This run uses the IHP SG13G2 PDK with a modified .lib file. The gates' delay, capacitance and power values were changed, so the results differ from those of the original IHP SG13G2. The other PDK files (.lef, .gds, wire RC) are unchanged.

`src/rtl/encoder_pkg.sv`:
```
// Shared step indices, state encoding and mask helpers for the encoder round sequencer.
package encoder_pkg;

  localparam int NUM_STEPS = 5;

  localparam int STEP_CP = 0;
  localparam int STEP_RO = 1;
  localparam int STEP_PE = 2;
  localparam int STEP_RE = 3;
  localparam int STEP_RC = 4;

  typedef logic [NUM_STEPS-1:0] step_mask_t;
  typedef logic [2:0]           step_idx_t;

  typedef logic [1:0] state_t;
  localparam state_t ST_IDLE  = 2'd0;
  localparam state_t ST_ISSUE = 2'd1;
  localparam state_t ST_WAIT  = 2'd2;
  localparam state_t ST_DONE  = 2'd3;

  // Lowest enabled step; 0 for an empty mask (caller never issues in that case).
  function automatic step_idx_t f_first_step(input step_mask_t mask);
    f_first_step = '0;
    for (int i = NUM_STEPS - 1; i >= 0; i--) begin
      if (mask[i]) f_first_step = step_idx_t'(i);
    end
  endfunction

endpackage

```
`src/rtl/encoder_step_sel.sv`:
```
// Combinational step selector: next enabled step above the pointer, last-in-round flag,
// and first enabled step of the round.
module encoder_step_sel
  import encoder_pkg::*;
(
  input  step_mask_t i_mask,
  input  step_idx_t  i_ptr,
  output step_idx_t  o_next,
  output logic       o_last,
  output step_idx_t  o_first
);

  // Scan downward so the closest enabled step above the pointer wins.
  always_comb begin
    o_next = i_ptr;
    o_last = 1'b1;
    for (int i = NUM_STEPS - 1; i >= 0; i--) begin
      if (i_mask[i] && (step_idx_t'(i) > i_ptr)) begin
        o_next = step_idx_t'(i);
        o_last = 1'b0;
      end
    end
  end

  assign o_first = f_first_step(i_mask);

endmodule

```
`src/rtl/encoder_round_sequencer.sv`:
```
// Walks a batch of files through NUM_ROUNDS rounds of the enabled encoder steps,
// one-hot start / per-step finish handshake, with abort and a per-step watchdog.
module encoder_round_sequencer
  import encoder_pkg::*;
#(
  parameter int NUM_ROUNDS     = 24,
  parameter int FILE_IDX_W     = 10,
  parameter int ITER_W         = 5,
  parameter int TIMEOUT_CYCLES = 1023
) (
  input  logic                  i_clk,
  input  logic                  i_rst,
  input  logic                  i_start,
  input  logic                  i_abort,
  input  logic [FILE_IDX_W-1:0] i_file_base,
  input  logic [FILE_IDX_W-1:0] i_file_count,
  input  logic [NUM_STEPS-1:0]  i_step_mask,
  input  logic [NUM_STEPS-1:0]  i_step_finish,
  output logic [NUM_STEPS-1:0]  o_step_start,
  output logic [FILE_IDX_W-1:0] o_file_index,
  output logic [ITER_W-1:0]     o_iteration,
  output logic                  o_busy,
  output logic                  o_done,
  output logic                  o_timeout
);

  localparam int TW = $clog2(TIMEOUT_CYCLES + 2);

  state_t                r_state;
  step_mask_t            r_mask;
  step_idx_t             r_ptr;
  logic [FILE_IDX_W-1:0] r_files_left;
  logic [TW-1:0]         r_timer;

  step_idx_t     w_next;
  step_idx_t     w_first;
  step_idx_t     w_first_in;
  logic          w_last_step;
  logic          w_last_iter;
  logic          w_more_files;
  logic          w_empty_batch;
  logic [TW-1:0] w_timer_nxt;
  logic          w_expire;

  encoder_step_sel u_step_sel (
    .i_mask  (r_mask),
    .i_ptr   (r_ptr),
    .o_next  (w_next),
    .o_last  (w_last_step),
    .o_first (w_first)
  );

  assign w_first_in    = f_first_step(i_step_mask);
  assign w_empty_batch = (i_file_count == '0) || (i_step_mask == '0);
  assign w_last_iter   = (o_iteration == ITER_W'(NUM_ROUNDS - 1));
  assign w_more_files  = (r_files_left > FILE_IDX_W'(1));
  assign w_timer_nxt   = r_timer + TW'(1);
  assign w_expire      = (TIMEOUT_CYCLES != 0) && (32'(w_timer_nxt) == TIMEOUT_CYCLES);

  always_ff @(posedge i_clk) begin
    if (i_rst) begin
      r_state      <= ST_IDLE;
      r_mask       <= '0;
      r_ptr        <= '0;
      r_files_left <= '0;
      r_timer      <= '0;
      o_step_start <= '0;
      o_file_index <= '0;
      o_iteration  <= '0;
      o_busy       <= 1'b0;
      o_done       <= 1'b0;
      o_timeout    <= 1'b0;
    end else if (i_abort && (r_state != ST_IDLE)) begin
      // Abort beats any finish or watchdog expiry in the same cycle.
      r_state      <= ST_IDLE;
      o_step_start <= '0;
      o_busy       <= 1'b0;
      o_done       <= 1'b0;
    end else begin
      case (r_state)
        ST_IDLE: begin
          if (i_start) begin
            r_mask       <= i_step_mask;
            r_files_left <= i_file_count;
            r_ptr        <= w_first_in;
            o_file_index <= i_file_base;
            o_iteration  <= '0;
            o_timeout    <= 1'b0;
            o_busy       <= 1'b1;
            if (w_empty_batch) begin
              r_state <= ST_DONE;
              o_done  <= 1'b1;
            end else begin
              r_state      <= ST_ISSUE;
              o_step_start <= step_mask_t'(1) << w_first_in;
            end
          end
        end

        ST_ISSUE: begin
          o_step_start <= '0;
          r_timer      <= '0;
          r_state      <= ST_WAIT;
        end

        ST_WAIT: begin
          if (i_step_finish[r_ptr]) begin
            if (!w_last_step) begin
              r_ptr        <= w_next;
              o_step_start <= step_mask_t'(1) << w_next;
              r_state      <= ST_ISSUE;
            end else if (!w_last_iter) begin
              o_iteration  <= o_iteration + ITER_W'(1);
              r_ptr        <= w_first;
              o_step_start <= step_mask_t'(1) << w_first;
              r_state      <= ST_ISSUE;
            end else if (w_more_files) begin
              o_file_index <= o_file_index + FILE_IDX_W'(1);
              r_files_left <= r_files_left - FILE_IDX_W'(1);
              o_iteration  <= '0;
              r_ptr        <= w_first;
              o_step_start <= step_mask_t'(1) << w_first;
              r_state      <= ST_ISSUE;
            end else begin
              o_done  <= 1'b1;
              r_state <= ST_DONE;
            end
          end else begin
            r_timer <= w_timer_nxt;
            if (w_expire) begin
              o_timeout <= 1'b1;
              o_done    <= 1'b1;
              r_state   <= ST_DONE;
            end
          end
        end

        ST_DONE: begin
          o_done  <= 1'b0;
          o_busy  <= 1'b0;
          r_state <= ST_IDLE;
        end

        default: r_state <= ST_IDLE;
      endcase
    end
  end

endmodule

```
`config.mk`:
```
export PLATFORM = ihp-sg13g2
export DESIGN_NAME = encoder_round_sequencer
export DESIGN_NICKNAME = d
export VERILOG_FILES = /design/src/rtl/encoder_pkg.sv /design/src/rtl/encoder_step_sel.sv /design/src/rtl/encoder_round_sequencer.sv
export SDC_FILE = /design/constraint.sdc
export NUM_CORES = 1
export LEC_CHECK = 0
export ABC_CLOCK_PERIOD_IN_PS = 3200
export BUFFER_PORTS_ARGS = -buffer_cell sg13g2_buf_2
export CAP_MARGIN = 0
export CORE_MARGIN = 18
export CORE_UTILIZATION = 43
export CTS_BUF_LIST = sg13g2_buf_8 sg13g2_buf_16
export CTS_CLUSTER_SIZE = 8
export DETAILED_ROUTE_END_ITERATION = 6
export LIB_FILES = /design/modified/sg13g2_stdcell_typ_1p20V_25C.lib
export PLACE_DENSITY_LB_ADDON = 0.2
export RECOVER_POWER = 100
export SLEW_MARGIN = 20
export SYNTH_ARGS = -nofsm -noshare
export SYNTH_HDL_FRONTEND = slang
export SYNTH_SLANG_ARGS = --single-unit
```
`constraint.sdc`:
```
create_clock -name i_clk -period 3.2 [get_ports i_clk]
set_input_delay 0.16 -clock i_clk [delete_from_list [all_inputs] [get_ports i_clk]]
set_output_delay 0.16 -clock i_clk [all_outputs]
set_load 0.05 [all_outputs]
```
`ihp-sg13g2_excerpts/config.mk`:
```
# Excerpt of ihp-sg13g2/config.mk
# The design's config.mk overrides what is set with ?=.
export DONT_USE_CELLS += \
sg13g2_lgcp_1 \
sg13g2_sighold \
sg13g2_slgcp_1 \
sg13g2_dfrbp_2
export MIN_ROUTING_LAYER    ?= Metal2
export MAX_ROUTING_LAYER    ?= Metal5
```
`ihp-sg13g2_excerpts/tech.lef`:
```
# Excerpt of ihp-sg13g2/lef/sg13g2_tech.lef
LAYER Metal2
  TYPE ROUTING ;
  DIRECTION VERTICAL ;
  PITCH 0.48 ;
  WIDTH 0.20 ;
END Metal2
LAYER Metal3
  TYPE ROUTING ;
  DIRECTION HORIZONTAL ;
  PITCH 0.42 ;
  WIDTH 0.20 ;
END Metal3
LAYER Metal4
  TYPE ROUTING ;
  DIRECTION VERTICAL ;
  PITCH 0.48 ;
  WIDTH 0.20 ;
END Metal4
LAYER Metal5
  TYPE ROUTING ;
  DIRECTION HORIZONTAL ;
  PITCH 0.42 ;
  WIDTH 0.20 ;
END Metal5
# Excerpt of ihp-sg13g2/lef/sg13g2_stdcell.lef
SITE CoreSite
  CLASS CORE ;
  SIZE 0.48 BY 3.78 ;
END CoreSite
```
`ihp-sg13g2_excerpts/setRC.tcl`:
```
# Excerpt of ihp-sg13g2/setRC.tcl
# kohm/um and pF/um, for estimates until the routed wires are extracted.
set_layer_rc -layer Metal2 -resistance 2.53519E-03 -capacitance 1.69121E-04
set_layer_rc -layer Metal3 -resistance 1.54329E-03 -capacitance 1.82832E-04
set_layer_rc -layer Metal4 -resistance 6.31424E-04 -capacitance 1.66454E-04
set_layer_rc -layer Metal5 -resistance 6.84051E-04 -capacitance 8.57431E-05
set_wire_rc -signal -resistance 2.07259E-03 -capacitance 1.73072E-04
set_wire_rc -clock -resistance 2.48603E-03 -capacitance 1.44812E-04
```
`ihp-sg13g2_excerpts/modified/cells.lib`:
```
/* modified .lib (not the original values) */
/* An excerpt, not the whole library; the values are the modified ones that the flow read. Cells:
   for some kinds of gate, the type with the most total area after synthesis (run 1). It also covers
   part of the worst setup path after synthesis (run 1). Delay tables are given for some arcs of
   that path, cut to the rows and columns near its slews and loads. Where several tables fit an
   arc's edges, the slowest sets its delay; tables that set no delay on this path are left out.
   Further tables are examples, with their first few index points only. Everything else is left out.
   */
/* /design/modified/sg13g2_stdcell_typ_1p20V_25C.lib (modified) */
library (sg13g2_stdcell_typ_1p20V_25C) {
  delay_model : table_lookup;
  capacitive_load_unit (1,pf);
  leakage_power_unit : "1pW";
  time_unit : "1ns";
  voltage_unit : "1V";
  nom_voltage : 1.2;
  power_lut_template (POWER_7x7ds1) {
    variable_1 : input_transition_time;
    variable_2 : total_output_net_capacitance;
  }
  lu_table_template (TIMING_DELAY_7x7ds1) {
    variable_1 : input_net_transition;
    variable_2 : total_output_net_capacitance;
  }
  power_lut_template (passive_POWER_7x1ds1) {
    variable_1 : input_transition_time;
  }
  cell (sg13g2_a21oi_1) {
    area : 9.072;
    cell_leakage_power : 143.096;
    pin (Y) {
      direction : "output";
      function : "!((A1*A2)+B1)";
      timing () {
        related_pin : "A1";
        timing_sense : negative_unate;
        timing_type : combinational;
        cell_rise (TIMING_DELAY_7x7ds1) {
          index_1 ("0.0186, 0.0966, 0.174");
          index_2 ("0.001, 0.0234, 0.039");
          values ( \
            "0.0314298, 0.119731, 0.180053", \
            "0.048674, 0.141479, 0.202085", \
            "0.0581135, 0.159763, 0.22114" \
          );
        }
      }
      internal_power () {
        related_pin : "B1";
        rise_power (POWER_7x7ds1) {
          index_1 ("0.0186, 0.0966");
          index_2 ("0.001, 0.0234");
          values ( \
            "0.00149925, 0.00179838", \
            "0.00145951, 0.00163201" \
          );
        }
      }
    }
    pin (A1) {
      direction : "input";
      capacitance : 0.0036167;
      rise_capacitance : 0.0035831;
      fall_capacitance : 0.0036503;
    }
    pin (A2) {
      direction : "input";
      capacitance : 0.00365939;
      rise_capacitance : 0.00371498;
      fall_capacitance : 0.00360379;
    }
    pin (B1) {
      direction : "input";
      capacitance : 0.00345395;
      rise_capacitance : 0.00353856;
      fall_capacitance : 0.00336935;
    }
  }
  cell (sg13g2_and2_1) {
    area : 9.072;
    cell_leakage_power : 293.109;
    pin (X) {
      direction : "output";
      function : "(A*B)";
      timing () {
        related_pin : "B";
        timing_sense : positive_unate;
        timing_type : combinational;
        cell_fall (TIMING_DELAY_7x7ds1) {
          index_1 ("0.0186, 0.0966");
          index_2 ("0.001, 0.0234, 0.039");
          values ( \
            "0.0540714, 0.103809, 0.134656", \
            "0.085682, 0.136415, 0.167388" \
          );
        }
      }
    }
    pin (A) {
      direction : "input";
      capacitance : 0.00312735;
      rise_capacitance : 0.00312958;
      fall_capacitance : 0.00312511;
    }
    pin (B) {
      direction : "input";
      capacitance : 0.00311943;
      rise_capacitance : 0.00318508;
      fall_capacitance : 0.00305377;
    }
  }
  cell (sg13g2_buf_8) {
    area : 23.5872;
    cell_leakage_power : 845.082;
    pin (X) {
      direction : "output";
      function : "A";
      timing () {
        related_pin : "A";
        timing_sense : positive_unate;
        timing_type : combinational;
        cell_rise (TIMING_DELAY_7x7ds1) {
          index_1 ("0.0186, 0.0966");
          index_2 ("0.001, 0.1872");
          values ( \
            "0.0508421, 0.117127", \
            "0.0852474, 0.152602" \
          );
        }
      }
    }
    pin (A) {
      direction : "input";
      capacitance : 0.0107929;
      rise_capacitance : 0.0109732;
      fall_capacitance : 0.0106126;
    }
  }
  cell (sg13g2_dfrbpq_1) {
    area : 48.9888;
    cell_leakage_power : 633.04;
    pin (Q) {
      direction : "output";
      function : "IQ";
      timing () {
        related_pin : "CLK";
        timing_sense : non_unate;
        timing_type : rising_edge;
        cell_rise (TIMING_DELAY_7x7ds1) {
          index_1 ("0.0186, 0.0966, 0.174");
          index_2 ("0.0648, 0.108, 0.18");
          values ( \
            "0.282863, 0.383279, 0.550587", \
            "0.314703, 0.415184, 0.5826", \
            "0.336144, 0.436595, 0.603944" \
          );
        }
      }
    }
    pin (CLK) {
      direction : "input";
      capacitance : 0.00365598;
      rise_capacitance : 0.00391954;
      fall_capacitance : 0.00334848;
      internal_power () {
        rise_power (passive_POWER_7x1ds1) {
          index_1 ("0.0186, 0.0966");
          values ( \
            "0.00762229, 0.00735574" \
          );
        }
      }
    }
    pin (D) {
      direction : "input";
      capacitance : 0.0018739;
      rise_capacitance : 0.00186058;
      fall_capacitance : 0.00188723;
    }
    pin (RESET_B) {
      direction : "input";
      capacitance : 0.00671439;
      rise_capacitance : 0.0067275;
      fall_capacitance : 0.00670346;
    }
    ff (IQ,IQN) {
      clear : "RESET_B'";
      clocked_on : "CLK";
      next_state : "D";
    }
  }
  cell (sg13g2_inv_1) {
    area : 5.4432;
    cell_leakage_power : 134.827;
    pin (Y) {
      direction : "output";
      function : "!(A)";
      timing () {
        related_pin : "A";
        timing_sense : negative_unate;
        timing_type : combinational;
        cell_rise (TIMING_DELAY_7x7ds1) {
          index_1 ("0.0186, 0.0966, 0.174");
          index_2 ("0.001, 0.0234, 0.039");
          values ( \
            "0.0168631, 0.0696155, 0.105072", \
            "0.0326634, 0.104451, 0.14132", \
            "0.0405566, 0.132045, 0.173214" \
          );
        }
      }
    }
    pin (A) {
      direction : "input";
      capacitance : 0.00378503;
      rise_capacitance : 0.00385334;
      fall_capacitance : 0.00371674;
    }
  }
  cell (sg13g2_mux2_1) {
    area : 18.144;
    cell_leakage_power : 497.605;
    pin (X) {
      direction : "output";
      function : "(!S*A0)+(S*A1)";
      timing () {
        related_pin : "S";
        timing_sense : negative_unate;
        timing_type : combinational;
        when : "(A0 * !A1)";
        cell_fall (TIMING_DELAY_7x7ds1) {
          index_1 ("0.0966, 0.174");
          index_2 ("0.001, 0.0234, 0.039");
          values ( \
            "0.085996, 0.118998, 0.137123", \
            "0.096633, 0.129577, 0.147776" \
          );
        }
      }
    }
    pin (A0) {
      direction : "input";
      capacitance : 0.00361472;
      rise_capacitance : 0.00366991;
      fall_capacitance : 0.0035595;
    }
    pin (A1) {
      direction : "input";
      capacitance : 0.00374999;
      rise_capacitance : 0.00380497;
      fall_capacitance : 0.00369502;
    }
    pin (S) {
      direction : "input";
      capacitance : 0.0065654;
      rise_capacitance : 0.00662557;
      fall_capacitance : 0.00650524;
    }
  }
  cell (sg13g2_nand2_1) {
    area : 7.2576;
    cell_leakage_power : 106.432;
    pin (Y) {
      direction : "output";
      function : "!(A*B)";
    }
    pin (A) {
      direction : "input";
      capacitance : 0.00430004;
      rise_capacitance : 0.00436218;
      fall_capacitance : 0.00423789;
    }
    pin (B) {
      direction : "input";
      capacitance : 0.0044374;
      rise_capacitance : 0.00461308;
      fall_capacitance : 0.0042617;
    }
  }
  cell (sg13g2_nand4_1) {
    area : 10.8864;
    pin (Y) {
      direction : "output";
      function : "!(A*B*C*D)";
      timing () {
        related_pin : "D";
        timing_sense : negative_unate;
        timing_type : combinational;
        cell_fall (TIMING_DELAY_7x7ds1) {
          index_1 ("0.0186, 0.0966, 0.174");
          index_2 ("0.001, 0.0234");
          values ( \
            "0.0514329, 0.161752", \
            "0.0674523, 0.179791", \
            "0.07843, 0.19433" \
          );
        }
      }
    }
    pin (A) {
      direction : "input";
      capacitance : 0.00427783;
      rise_capacitance : 0.00432468;
      fall_capacitance : 0.00423097;
    }
    pin (B) {
      direction : "input";
      capacitance : 0.00448541;
      rise_capacitance : 0.0046294;
      fall_capacitance : 0.0043414;
    }
    pin (C) {
      direction : "input";
      capacitance : 0.00451331;
      rise_capacitance : 0.00467625;
      fall_capacitance : 0.00435038;
    }
    pin (D) {
      direction : "input";
      capacitance : 0.00446902;
      rise_capacitance : 0.00465069;
      fall_capacitance : 0.00428736;
    }
  }
  cell (sg13g2_nor2_1) {
    area : 7.2576;
    cell_leakage_power : 95.362;
    pin (Y) {
      direction : "output";
      function : "!(A+B)";
      internal_power () {
        related_pin : "B";
        rise_power (POWER_7x7ds1) {
          index_1 ("0.0186, 0.0966, 0.174");
          index_2 ("0.001, 0.0234, 0.039");
          values ( \
            "0.00130969, 0.00155465, 0.00155612", \
            "0.00126078, 0.00140614, 0.00142697", \
            "0.00135113, 0.00139317, 0.00140434" \
          );
        }
      }
    }
    pin (A) {
      direction : "input";
      capacitance : 0.00322312;
      rise_capacitance : 0.00319291;
      fall_capacitance : 0.00325333;
    }
    pin (B) {
      direction : "input";
      capacitance : 0.0030942;
      rise_capacitance : 0.00317234;
      fall_capacitance : 0.00301606;
    }
  }
  cell (sg13g2_nor3_1) {
    area : 9.072;
    pin (Y) {
      direction : "output";
      function : "!(A+B+C)";
      timing () {
        related_pin : "A";
        timing_sense : negative_unate;
        timing_type : combinational;
        cell_rise (TIMING_DELAY_7x7ds1) {
          index_1 ("0.0186, 0.0966, 0.174");
          index_2 ("0.001, 0.0234, 0.039");
          values ( \
            "0.0491306, 0.176385, 0.263771", \
            "0.0654976, 0.19391, 0.281569", \
            "0.0754374, 0.207797, 0.295594" \
          );
        }
      }
    }
    pin (A) {
      direction : "input";
      capacitance : 0.00319164;
      rise_capacitance : 0.00314834;
      fall_capacitance : 0.00323493;
    }
    pin (B) {
      direction : "input";
      capacitance : 0.0032036;
      rise_capacitance : 0.00319341;
      fall_capacitance : 0.00321379;
    }
    pin (C) {
      direction : "input";
      capacitance : 0.00307269;
      rise_capacitance : 0.00315475;
      fall_capacitance : 0.00299062;
    }
  }
  cell (sg13g2_o21ai_1) {
    area : 9.072;
    cell_leakage_power : 173.497;
    pin (Y) {
      direction : "output";
      function : "!((A1+A2)*B1)";
      timing () {
        related_pin : "A2";
        timing_sense : negative_unate;
        timing_type : combinational;
        cell_rise (TIMING_DELAY_7x7ds1) {
          index_1 ("0.0966, 0.174");
          index_2 ("0.001, 0.0234");
          values ( \
            "0.065923, 0.188994", \
            "0.0814065, 0.215096" \
          );
        }
      }
    }
    pin (A1) {
      direction : "input";
      capacitance : 0.00421444;
      rise_capacitance : 0.00433023;
      fall_capacitance : 0.00409865;
    }
    pin (A2) {
      direction : "input";
      capacitance : 0.00417575;
      rise_capacitance : 0.00440942;
      fall_capacitance : 0.00394207;
    }
    pin (B1) {
      direction : "input";
      capacitance : 0.00401204;
      rise_capacitance : 0.00412453;
      fall_capacitance : 0.00389955;
    }
  }
  cell (sg13g2_or4_1) {
    area : 14.5152;
    cell_leakage_power : 142.725;
    pin (X) {
      direction : "output";
      function : "(A+B+C+D)";
      timing () {
        related_pin : "A";
        timing_sense : positive_unate;
        timing_type : combinational;
        cell_rise (TIMING_DELAY_7x7ds1) {
          index_1 ("0.0186, 0.0966");
          index_2 ("0.001, 0.0234");
          values ( \
            "0.0520135, 0.105637", \
            "0.0851851, 0.138691" \
          );
        }
      }
    }
    pin (A) {
      direction : "input";
      capacitance : 0.00266549;
      rise_capacitance : 0.00267905;
      fall_capacitance : 0.00265192;
    }
    pin (B) {
      direction : "input";
      capacitance : 0.00257206;
      rise_capacitance : 0.00260822;
      fall_capacitance : 0.00253592;
    }
    pin (C) {
      direction : "input";
      capacitance : 0.00253832;
      rise_capacitance : 0.00259083;
      fall_capacitance : 0.00248582;
    }
    pin (D) {
      direction : "input";
      capacitance : 0.00245376;
      rise_capacitance : 0.00256117;
      fall_capacitance : 0.00234635;
    }
  }
  cell (sg13g2_tiehi) {
    area : 7.2576;
    cell_leakage_power : 75.4859;
    pin (L_HI) {
      direction : "output";
      function : "1";
    }
  }
  cell (sg13g2_xnor2_1) {
    area : 14.5152;
    cell_leakage_power : 395.377;
    pin (Y) {
      direction : "output";
      function : "!(A^B)";
      timing () {
        related_pin : "A";
        timing_sense : non_unate;
        timing_type : combinational;
        cell_rise (TIMING_DELAY_7x7ds1) {
          index_1 ("0.0186, 0.0966");
          index_2 ("0.001, 0.0234, 0.039");
          values ( \
            "0.0397092, 0.136083, 0.201733", \
            "0.0598146, 0.159566, 0.225482" \
          );
        }
      }
    }
    pin (A) {
      direction : "input";
      capacitance : 0.00747698;
      rise_capacitance : 0.00752112;
      fall_capacitance : 0.00743284;
    }
    pin (B) {
      direction : "input";
      capacitance : 0.00676745;
      rise_capacitance : 0.00679578;
      fall_capacitance : 0.00673912;
    }
  }
}
```
The following results are with the modified .lib, not the original.
Cells and area after synthesis (run 1), for the excerpt's cell types --
Instances and area:
- dfrbpq_1 | number 54, total area 2645.4 um^2
- a21oi_1 | number 59, total area 535.2 um^2
- nor2_1 | number 47, total area 341.1 um^2
- o21ai_1 | number 37, total area 335.7 um^2
- nand2_1 | number 36, total area 261.3 um^2
- mux2_1 | number 14, total area 254.0 um^2
- buf_8 | number 10, total area 235.9 um^2
- nor3_1 | number 19, total area 172.4 um^2
- and2_1 | number 17, total area 154.2 um^2
- xnor2_1 | number 9, total area 130.6 um^2
- inv_1 | number 19, total area 103.4 um^2
- or4_1 | number 7, total area 101.6 um^2
- nand4_1 | number 8, total area 87.1 um^2
- tiehi | number 1, total area 7.3 um^2
- other types (22) | number 120, total area 1318.5 um^2
- all cells | number 457, total area 6683.6 um^2

Slew, load and delay along the worst setup path after synthesis (run 1) --
OpenSTA, ideal clock, no wires.
Start of the path: path kind register to register, clock arrival at the launching flip-flop 0.0000 ns
Arc by arc:
- dfrbpq_1 | arc CLK->Q, edges rise->rise, input slew 0.0000 ns, fanout 6, output load 0.0697 pF, arc delay 0.2866 ns
- nand3_1 | arc B->Y, edges rise->fall, input slew 0.2424 ns, fanout 4, output load 0.0128 pF, arc delay 0.1223 ns
- nor3_1 | arc A->Y, edges fall->rise, input slew 0.0966 ns, fanout 1, output load 0.0046 pF, arc delay 0.0864 ns
- nand4_1 | arc D->Y, edges rise->fall, input slew 0.0645 ns, fanout 4, output load 0.0142 pF, arc delay 0.1265 ns
- o21ai_1 | arc A2->Y, edges fall->rise, input slew 0.1204 ns, fanout 4, output load 0.0189 pF, arc delay 0.1714 ns
- mux2_1 | arc S->X, edges rise->fall, input slew 0.1680 ns, fanout 1, output load 0.0030 pF, arc delay 0.0988 ns
- and2_1 | arc B->X, edges fall->fall, input slew 0.0178 ns, fanout 1, output load 0.0019 pF, arc delay 0.0557 ns
End of the path: arrival time 0.9477 ns, required time 3.1022 ns, path slack 2.1544 ns

The following results are with the modified .lib, not the original.
==> results of run 1 <==
flip-flops by register name, summed over array words and instances, names as in the netlist:
name	cells
o_busy	1
o_done	1
o_file_index	10
o_iteration	5
o_step_start	5
o_timeout	1
r_files_left	10
r_mask	5
r_ptr	3
r_state	2
r_timer	11
cell families after synthesis:
family                 Yosys count
AO/OA/AOI/OAI                  124
XOR/XNOR                         9
flip-flops                      54
other                            1
multiplexers                    14
buffers and inverters           51
AND/OR/NAND/NOR                204
worst paths after layout:
kind / end / cells after the start
setup / recovery: r_files_left[0] / 9
hold / removal: r_mask[2] / 3
setup reg to reg: r_files_left[0] / 9
hold reg to reg: o_done / 2
stage by stage:
stage	hold WS, ns	setup slack [ns]	util	cell area, µm²	total power [W]
6_report	0.143	1.66	0.498	7490	0.00129
5_1_grt	0.127	1.52	0.498	7490	0.00136
4_1_cts	0.127	1.72	0.502	7550	0.00131
3_5_place_dp	0.219	1.73	0.487	7330	0.000959
3_3_place_gp	0.215	1.78	0.487	7330	0.000954
2_1_floorplan	0.235	2.15	-	7070	0.000905
power by group:
| group | total, W | switching (W) | internal (W) |
|---|---|---|---|
| clock network | 0.000338 | 0.000195 | 0.000143 |
| logic | 0.000254 | 0.000190 | 0.0000645 |
| registers | 0.000695 | 0.0000303 | 0.000665 |
area by class of cell:
type | instances | area [µm²]
Fill cell | 961 | 7550
Tie cell | 54 | 392
Timing Repair Buffer | 81 | 648
Sequential cell | 54 | 2650
Clock buffer | 9 | 212
Inverter | 19 | 103
Multi-Input combinational cell | 351 | 3470
Clock inverter | 2 | 10.9
layer usage:
layer   global-route usage  part of all wire  vias up
Metal1                   -                 -     1812
Metal2               0.189              0.51     1542
Metal3               0.111              0.45       77
Metal4            0.000176             0.045        0
Metal5                   0                 0        -
cell usage in the layout, fill, tap and decap left out:
cell type,synthesis,layout
a221oi_1,5,5
tiehi,1,54
or4_1,7,7
nand2_1,36,36
buf_8,10,9
nor2_1,47,47
xnor2_1,9,9
nor3_2,3,2
nor3_1,19,20
and4_1,4,4
nor4_1,11,11
nand4_1,8,8
dfrbpq_1,54,54
nand2b_1,8,8
a21oi_1,59,62
o21ai_1,37,37
buf_1,12,48
inv_1,19,21
nand3b_1,2,2
and2_1,17,17
nand3_1,10,10
nor2_2,1,1
a22oi_1,16,16
nor2b_2,1,1
buf_2,7,33
or3_1,1,1
and3_1,1,1
nand2_2,5,5
mux2_1,14,14
a21o_1,4,4
nand2b_2,10,10
and2_2,1,1
nor2b_1,9,9
or2_1,3,3
tightest hold or removal path, stage by stage:
cell     delay, ns
buf_2         0.07
nand2_1       0.02
a21oi_1       0.03
==> flow_metrics.tcl, run 1 <==
set metrics [dict create \
    status "complete, no violations" \
    holdBufCountCts 0 \
    fanout_violations 0 \
    path_cells "buf_1 > a21oi_1 > a21oi_1 > a21oi_1 > nor3_1 > buf_1 > buf_1 > o21ai_1 > a221oi_1" \
    synth-simple-area-share 0.284 \
    routed_wl_um 13400 \
    cp_slowest_stage_delay_ns 0.27 \
    fin_crit_sh 0.482 \
    critPathLaunchType "flop" \
    drv_slew 0 \
    avgSynthCellArea_um2 14.6 \
    synth_top_area_frac 0.396 \
    start_util 0.444 \
    leakage_nw 636 \
    worst_pin_slew_ns 0.294 \
    worstPathRequired_ns 3.25 \
    yosysTopAreaCell "dfrbpq_1" \
    wl_metal4_um 604 \
    drt_pass1_iterations 4 \
    peakVddDrop_uv 3180 \
    postCtsSetupBuffers 0 \
    routed_via_density 6.02 \
    final.setup_skew_ns 0.00353 \
    grtUsageTotal 0.0725 \
    worstPathArrival_ns 1.59 \
    overflow 0 \
    critPathTopFamily "buffers and inverters" \
    ant_nets 0 \
    synth.cell_area_um2 6680 \
    area_delta_synth_final_pct 12.0 \
    n_antenna_cell 0 \
    power_density_nw_per_um2 172 \
    antenna_found_initial 0 \
    tns_ns 0 \
    rsz0062_at_grt "no" \
    ys_top_cells_by_count "a21oi_1, dfrbpq_1, nor2_1" \
    synth_area_leaders "dfrbpq_1, a21oi_1, nor2_1" \
    worstSkewPairLatency_ns 0.17 \
    die_h_um 161 \
    reg2reg_slack_ns 1.66 \
    slowest_stage "buf_1" \
    synth_xor_area_frac 0.0195 \
    clkTransAtPathRegs_ns 0.03 \
    fp.dieW_um 161 \
    synth_comb_area_leader "simple AND/OR/NAND/NOR gates" \
    numCtsBuffers 9 \
    vias 3431 \
    startpoint "r_ptr[1]" \
    h-tree-depth 3 \
    dieArea_um2 25800 \
    root_buffer "buf_8" \
    setup_viol 0 \
    cap_violations 0 \
    hp-start "i_step_mask[2]" \
    grt_max_degree 9 \
    dpl.cell_count 559 \
    max_freq_mhz 649 \
    post-synth-top-count-cell "a21oi_1" \
    drc 0 \
    synthFlopType "dfrbpq_1" \
    timing.final.crit_period_ns 1.54 \
    n_tap_cell 0 \
    clk_path_buf_depth 2 \
    ys.warnings.count 1 \
    max_slew_margin 0.883 \
    ys_seq_area_frac 0.396 \
    synth_compound_area_frac 0.181 \
    fp.coreArea_um2 15000 \
    final_nets 604 \
    crit_buf_inv 3 \
    wl_per_cell_um 23.4 \
    drt_iter0_drc 141 \
    hpwl_um 10700 \
    hp-class "input pin to flop" \
    synth_cells 457 \
    end_kind "flop" \
    reg2reg_from "r_ptr[1]" \
    ys_ff_latch 54 \
    finalHoldViolations 0 \
    path_max_fanout 8 \
    critPathKind "flop to flop" \
    gp_congestion 0.499 \
    portBuffers 56 \
    clock-sinks 54 \
    grt_pass1_vias 3521 \
    num_io_pins 57 \
    synthMuxAreaShare 0.0380 \
    rows 32 \
    cts_tree "done" \
    metal3WireLength_um 5980 \
    drt-metal2-wl_um 6770 \
    cts.repair.resized 0 \
    grt_pass1_wl_um 22000 \
    drive_gt1_frac 0.109 \
    yosysUniqueCellTypes 36 \
    fin_cells 570 \
]
No activity file was read; power rests on OpenSTA's default activity.
==> run 2: changes to the inputs <==
--- a/config.mk
+++ b/config.mk
@@ -5,7 +5,7 @@
 export SDC_FILE = /design/constraint.sdc
 export NUM_CORES = 1
 export LEC_CHECK = 0
-export ABC_CLOCK_PERIOD_IN_PS = 3200
+export ABC_CLOCK_PERIOD_IN_PS = 1500
 export BUFFER_PORTS_ARGS = -buffer_cell sg13g2_buf_2
 export CAP_MARGIN = 0
 export CORE_MARGIN = 18
==> constraint.sdc (replaced) <==
create_clock -name i_clk -period 1.5 [get_ports i_clk]
set_input_delay 0.075 -clock i_clk [delete_from_list [all_inputs] [get_ports i_clk]]
set_output_delay 0.075 -clock i_clk [all_outputs]
set_load 0.05 [all_outputs]
The following results are with the modified .lib, not the original.
==> run 2 against run 1 <==
Effect of this change: core utilization increased by 0.084 points; critical endpoint unchanged; power increased by 110%; largest cell class unchanged; register-to-register slack got worse by 1.5 ns; critical path type unchanged; flip-flop and latch count unchanged; first-iteration DRC count decreased by 5.0%; design area increased by 0.17%; critical path depth decreased by 1.
==> flow_metrics.tcl, run 2 (synthesis results as in run 1) <==
set metrics [dict create \
    status "complete, no violations" \
    p_clk_frac 0.263 \
    numCtsBuffers 9 \
    use_metal2 0.183 \
    gp_congestion 0.504 \
    path_max_fanout 8 \
    cap_violations 0 \
    max_freq_mhz 772 \
    p_sw_w 0.000883 \
    setup_viol 0 \
    n_tap_cell 0 \
    die_h_um 161 \
    postCtsSetupBuffers 0 \
    final.setup_skew_ns 0.00242 \
    rows 32 \
    grtUsagemetal3 0.108 \
    finalHoldViolations 0 \
    area_delta_synth_final_pct 12.2 \
    drt_pass1_iterations 4 \
    start_util 0.444 \
    reg2reg_from "r_ptr[1]" \
    grt_max_degree 9 \
    grtUsageTotal 0.0707 \
    rr_worst_depth 8 \
    clkTransAtPathRegs_ns 0.03 \
    slowest_stage "nor3_2" \
    cts.repair.resized 0 \
    max_slew_margin 0.867 \
    hpwl_um 10500 \
    num_io_pins 57 \
    fp.dieW_um 161 \
    ant_nets 0 \
    final_nets 605 \
    fin_cells 571 \
    layout_commonest_cell "a21oi_1" \
    n_antenna_cell 0 \
    sw_frac_of_total 0.322 \
    clock-sinks 54 \
    dieArea_um2 25800 \
    rsz0062_at_grt "no" \
    reg2reg_slack_ns 0.20 \
    overflow 0 \
    drive_gt1_frac 0.109 \
    final_cell_mix "a21oi_1, dfrbpq_1, tiehi, nor2_1, buf_1" \
    leakage_nw 635 \
    holdBufCountCts 0 \
    routed_wl_um 13300 \
    h-tree-depth 3 \
    dpl.cell_count 560 \
    drc 0 \
    wl_per_cell_um 23.2 \
    fanout_violations 0 \
    worstPathRequired_ns 1.56 \
    cts_tree "done" \
    root_buffer "buf_8" \
    clk_path_buf_depth 2 \
    p_comb_frac 0.198 \
    worst_pin_slew_ns 0.333 \
    fp.coreArea_um2 15000 \
    path_common_cell "a21oi_1" \
    power_density_nw_per_um2 366 \
    fin_util 0.499 \
    power_w 0.00275 \
    grt.busiest_layer "Metal2" \
    use_metal4 0.000529 \
    tns_ns 0 \
    cp_slowest_stage_delay_ns 0.19 \
    peakVddDrop_uv 5250 \
    timing.rr.end "r_files_left[0]" \
    hp-class "input pin to flop" \
    path_cells "buf_1 > a21oi_1 > a21oi_1 > a21oi_1 > nor3_2 > buf_4 > o21ai_1 > a221oi_1" \
    worstPathArrival_ns 1.35 \
    worstSkewPairLatency_ns 0.17 \
    timing.final.crit_period_ns 1.30 \
    largest_reg_flops 11 \
    antenna_found_initial 0 \
    portBuffers 56 \
    p_int_w 0.00186 \
    critPathKind "flop to flop" \
    fin_crit_sh 0.864 \
    grt_pass1_wl_um 21500 \
    pwr-share-seq 0.540 \
    drv_slew 0 \
    critPathCapture "r_files_left[0]" \
    critPathLaunchType "flop" \
    startpoint "r_ptr[1]" \
    largestRegisters "r_timer (11), o_file_index (10), r_files_left (10)" \
    grt_pass1_vias 3434 \
    routed_via_density 6.06 \
    end_kind "flop" \
    vias 3460 \
    regMostFlops "r_timer" \
    drt_iter0_drc 134 \
]
[run 2: how the worst min path moves through the flow]
stage               slack [ns]         to  cells after the start           start
global placement          0.22     o_done                      2          o_done
finish                    0.05  r_mask[4]                      2           i_rst
CTS                       0.04  r_mask[4]                      2           i_rst
detailed placement        0.22     o_done                      2          o_done
global route              0.04  r_mask[4]                      2           i_rst
floorplan                 0.15  r_mask[0]                      2  i_step_mask[0]
[run 2: power groups by stage]
stage / Combinational (W) / Clock, W / Sequential [W]
detailed placement: 0.000551 / 0 / 0.00150
finish: 0.000543 / 0.000721 / 0.00148
CTS: 0.000554 / 0.000753 / 0.00148
global route: 0.000603 / 0.000810 / 0.00149
floorplan: 0.000398 / 0 / 0.00153
global placement: 0.000545 / 0 / 0.00149
[run 2: area by class of cell]
| class | count | area [µm²] |
|---|---|---|
| clock buffers | 9 | 212 |
| clock inverters | 2 | 10.9 |
| fillers | 961 | 7540 |
| inverters | 19 | 103 |
| multi-input cells | 351 | 3470 |
| flip-flops and latches | 54 | 2650 |
| tie cells | 54 | 392 |
| repair buffers | 82 | 664 |
[run 2: per-stage QoR]
step	setup slack (ns)	hold slack, ns	instance area [µm²]
finish	0.204	0.0538	7500
global route	0.100	0.0415	7500
CTS	0.213	0.0430	7570
detailed placement	0.231	0.220	7340
global placement	0.287	0.216	7340
floorplan	0.454	0.150	7070
[run 2: per-layer routing]
layer,vias to the layer above,wire length (µm)
Metal5,-,0
Metal4,0,422
Metal3,99,5940
Metal2,1543,6900
Metal1,1818,-
[run 2: worst max-delay path: cells and delay by family (launching register included)]
family | cells | cell delay, ns
compound gates | 5 | 0.47
buf+inv | 2 | 0.34
simple gates | 1 | 0.19
flops | 1 | 0.18
==> run 3: changes to the inputs <==
--- a/config.mk
+++ b/config.mk
@@ -10,7 +10,7 @@
 export CAP_MARGIN = 0
 export CORE_MARGIN = 18
 export CORE_UTILIZATION = 43
-export CTS_BUF_LIST = sg13g2_buf_8 sg13g2_buf_16
+export CTS_BUF_LIST = sg13g2_buf_16
 export CTS_CLUSTER_SIZE = 8
 export DETAILED_ROUTE_END_ITERATION = 6
 export LIB_FILES = /design/modified/sg13g2_stdcell_typ_1p20V_25C.lib
@@ -19,4 +19,5 @@
 export SLEW_MARGIN = 20
 export SYNTH_ARGS = -nofsm -noshare
 export SYNTH_HDL_FRONTEND = slang
+export SYNTH_HIERARCHICAL = 1
 export SYNTH_SLANG_ARGS = --single-unit
The following results are with the modified .lib, not the original.
==> run 3 against run 2 <==
Effect of this change: largest cell class unchanged; sequential share of layout area fell by 1.1 points; highest routed layer unchanged; flip-flop and latch count unchanged; synthesized area decreased by 0.87%; critical endpoint is now o_file_index[1]; power grew 14%; worst setup slack got worse by 0.0069 ns; routed wire length shrank 1.8%; non-clock buffer count is 6 higher.
==> flow_metrics.tcl, run 3 <==
set metrics [dict create \
    critPathKind "flop to flop" \
    tns_ns 0 \
    dpl.cell_count 575 \
    path_max_fanout 7 \
    reg2reg_slack_ns 0.20 \
    cap_violations 0 \
    yosysUniqueCellTypes 35 \
    path_common_cell "o21ai_1" \
    fin_cells 586 \
    worstPathArrival_ns 1.35 \
    hold_depth 2 \
    fp.coreArea_um2 15000 \
    worstSkewPairLatency_ns 0.16 \
    portBuffers 56 \
    n_tap_cell 0 \
    hp-start "i_rst" \
    yosysTopAreaCell "dfrbpq_1" \
    hpwl_um 10500 \
    path_depth 9 \
    hp-class "input pin to flop" \
    routed_wl_um 13000 \
    multi_input_area_um2 3470 \
    setup_viol 0 \
    fanout_violations 0 \
    seqCellArea_um2 2650 \
    place_area_um2 7370 \
    synthFlopType "dfrbpq_1" \
    die_h_um 160 \
    final.setup_skew_ns 0.00336 \
    wl_metal4_um 362 \
    grt_pass1_wl_um 21400 \
    timing.final.crit_period_ns 1.30 \
    ys_top_cells_by_count "dfrbpq_1, a21oi_1, nor2_1, o21ai_1, nand2_1" \
    largestRegisters "r_timer (11), o_file_index (10), r_files_left (10)" \
    synth_area_leaders "dfrbpq_1, a21oi_1, o21ai_1" \
    largest_reg_flops 11 \
    area_delta_synth_final_pct 16.8 \
    synth_top_area_frac 0.399 \
    fp.dieW_um 160 \
    power_density_nw_per_um2 404 \
    drv_slew 0 \
    fin_crit_sh 0.869 \
    synth_cells 467 \
    final_cell_mix "dfrbpq_1, tiehi, buf_1, a21oi_1" \
    clk_path_buf_depth 2 \
    max_slew_margin 0.885 \
    postCtsSetupBuffers 0 \
    hold_end "r_ptr[1]" \
    max_freq_mhz 767 \
    holdBufCountCts 0 \
    drt-metal2-wl_um 6790 \
    worstPathRequired_ns 1.55 \
    rr_worst_depth 9 \
    ys_seq_area_frac 0.399 \
    final_nets 620 \
    metal3WireLength_um 5860 \
    vias 3510 \
    root_buffer "buf_16" \
    drive_gt1_frac 0.0836 \
    ys_ff_latch 54 \
    numCtsBuffers 9 \
    critPathTopFamily "simple AND/OR/NAND/NOR gates" \
    n_antenna_cell 0 \
    antenna_found_initial 0 \
    overflow 0 \
    peakVddDrop_uv 4240 \
    wl_per_cell_um 22.2 \
    clkTransAtPathRegs_ns 0.02 \
    holdWs_ns 0.0694 \
    timing.rr.end "o_file_index[1]" \
    final_area_um2 7740 \
    cp_slowest_stage_delay_ns 0.20 \
    finalHoldViolations 0 \
    start_util 0.442 \
    grtUsageTotal 0.0707 \
    slowest_stage "dfrbpq_1" \
    grt_pass1_vias 3544 \
    fillers 914 \
    routed_via_density 5.99 \
    reg2reg_from "r_mask[3]" \
    end_kind "flop" \
    grt_max_degree 9 \
    leakage_nw 621 \
    synth.cell_area_um2 6630 \
    ys.warnings.count 4 \
    num_io_pins 57 \
    avgSynthCellArea_um2 14.2 \
    dieArea_um2 25600 \
    regMostFlops "r_timer" \
    drt_iter0_drc 289 \
    cts_tree "done" \
    clock-sinks 54 \
    crit_buf_inv 1 \
    drc 0 \
    gp_congestion 0.490 \
    ant_nets 0 \
    rsz0062_at_grt "no" \
    critPathLaunchType "flop" \
    path_cells "nor2_1 > o21ai_1 > o21ai_1 > nand3b_1 > a22oi_1 > and2_1 > buf_1 > nand2b_1 > a221oi_1" \
    status "complete, no violations" \
    cts.repair.resized 0 \
    post-synth-top-count-cell "dfrbpq_1" \
    rows 32 \
    drt_pass1_iterations 4 \
    worst_pin_slew_ns 0.288 \
    h-tree-depth 3 \
]
run 3: cell count changes in the layout (fill, tap and decap cells not counted), moves of 4 or more:
| cell | previous run | this run |
|---|---|---|
| nand2b_2 | 10 | 0 |
| nand3_1 | 10 | 20 |
| a21o_1 | 4 | 13 |
| a21oi_1 | 62 | 53 |
| buf_16 | 0 | 9 |
| buf_8 | 9 | 0 |
| nand2b_1 | 8 | 17 |
| o21ai_1 | 37 | 45 |
| buf_1 | 47 | 54 |
| xnor2_1 | 9 | 2 |
| nor2b_1 | 9 | 13 |
run 3: routing by layer:
metal	up-vias	share of wire	track usage
Metal1	1860	-	-
Metal2	1590	0.52	0.176
Metal3	60	0.45	0.114
Metal4	0	0.028	0
Metal5	-	0	0
run 3: logic make-up (layout without fill, tap and decap cells):
| family | after synthesis | count (layout) | synth area share |
|---|---|---|---|
| multiplexers | 14 | 14 | 0.0383 |
| flip-flops | 54 | 54 | 0.399 |
| XOR/XNOR | 3 | 3 | 0.00657 |
| AO/OA/AOI/OAI | 128 | 128 | 0.189 |
| other | 1 | 54 | 0.00110 |
| AND/OR/NAND/NOR | 214 | 214 | 0.291 |
| buffers and inverters | 53 | 119 | 0.0742 |
run 3: power breakdown:
part | internal [W] | switching (W) | total [W]
combinational | 0.000144 | 0.000411 | 0.000555
clock | 0.000597 | 0.000499 | 0.00110
sequential | 0.00142 | 0.0000608 | 0.00148
run 3: final cells by class:
class,count,share of cell area
Tie cell,54,0.0506
Timing Repair Buffer,88,0.0905
Clock inverter,2,0.00141
Sequential cell,54,0.342
Multi-Input combinational cell,359,0.449
Inverter,20,0.0143
Clock buffer,9,0.0527
run 3: worst register-to-register path: cells and delay by family, from the launching register on:
kind / cells / stage delay [ns]
flops: 1 / 0.20
compound gates: 4 / 0.36
buf+inv: 1 / 0.18
simple gates: 4 / 0.45
run 3: stage by stage:
| step | power (W) | worst slack, ns | util |
|---|---|---|---|
| CTS | 0.00317 | 0.184 | 0.520 |
| global placement | 0.00204 | 0.257 | 0.492 |
| floorplan | 0.00193 | 0.280 | - |
| global route | 0.00330 | 0.0944 | 0.517 |
| finish | 0.00313 | 0.197 | 0.517 |
| detailed placement | 0.00205 | 0.186 | 0.492 |
run 3: worst max path at each step:
stage              start              end  slack (ns)
2_1_floorplan   r_ptr[1]  o_file_index[1]        0.28
4_1_cts        r_mask[3]  o_file_index[1]        0.18
3_3_place_gp   r_mask[3]  o_file_index[1]        0.26
6_report       r_mask[3]  o_file_index[1]        0.20
3_5_place_dp   r_mask[3]  o_file_index[1]        0.19
5_1_grt        r_mask[3]  o_file_index[6]        0.09
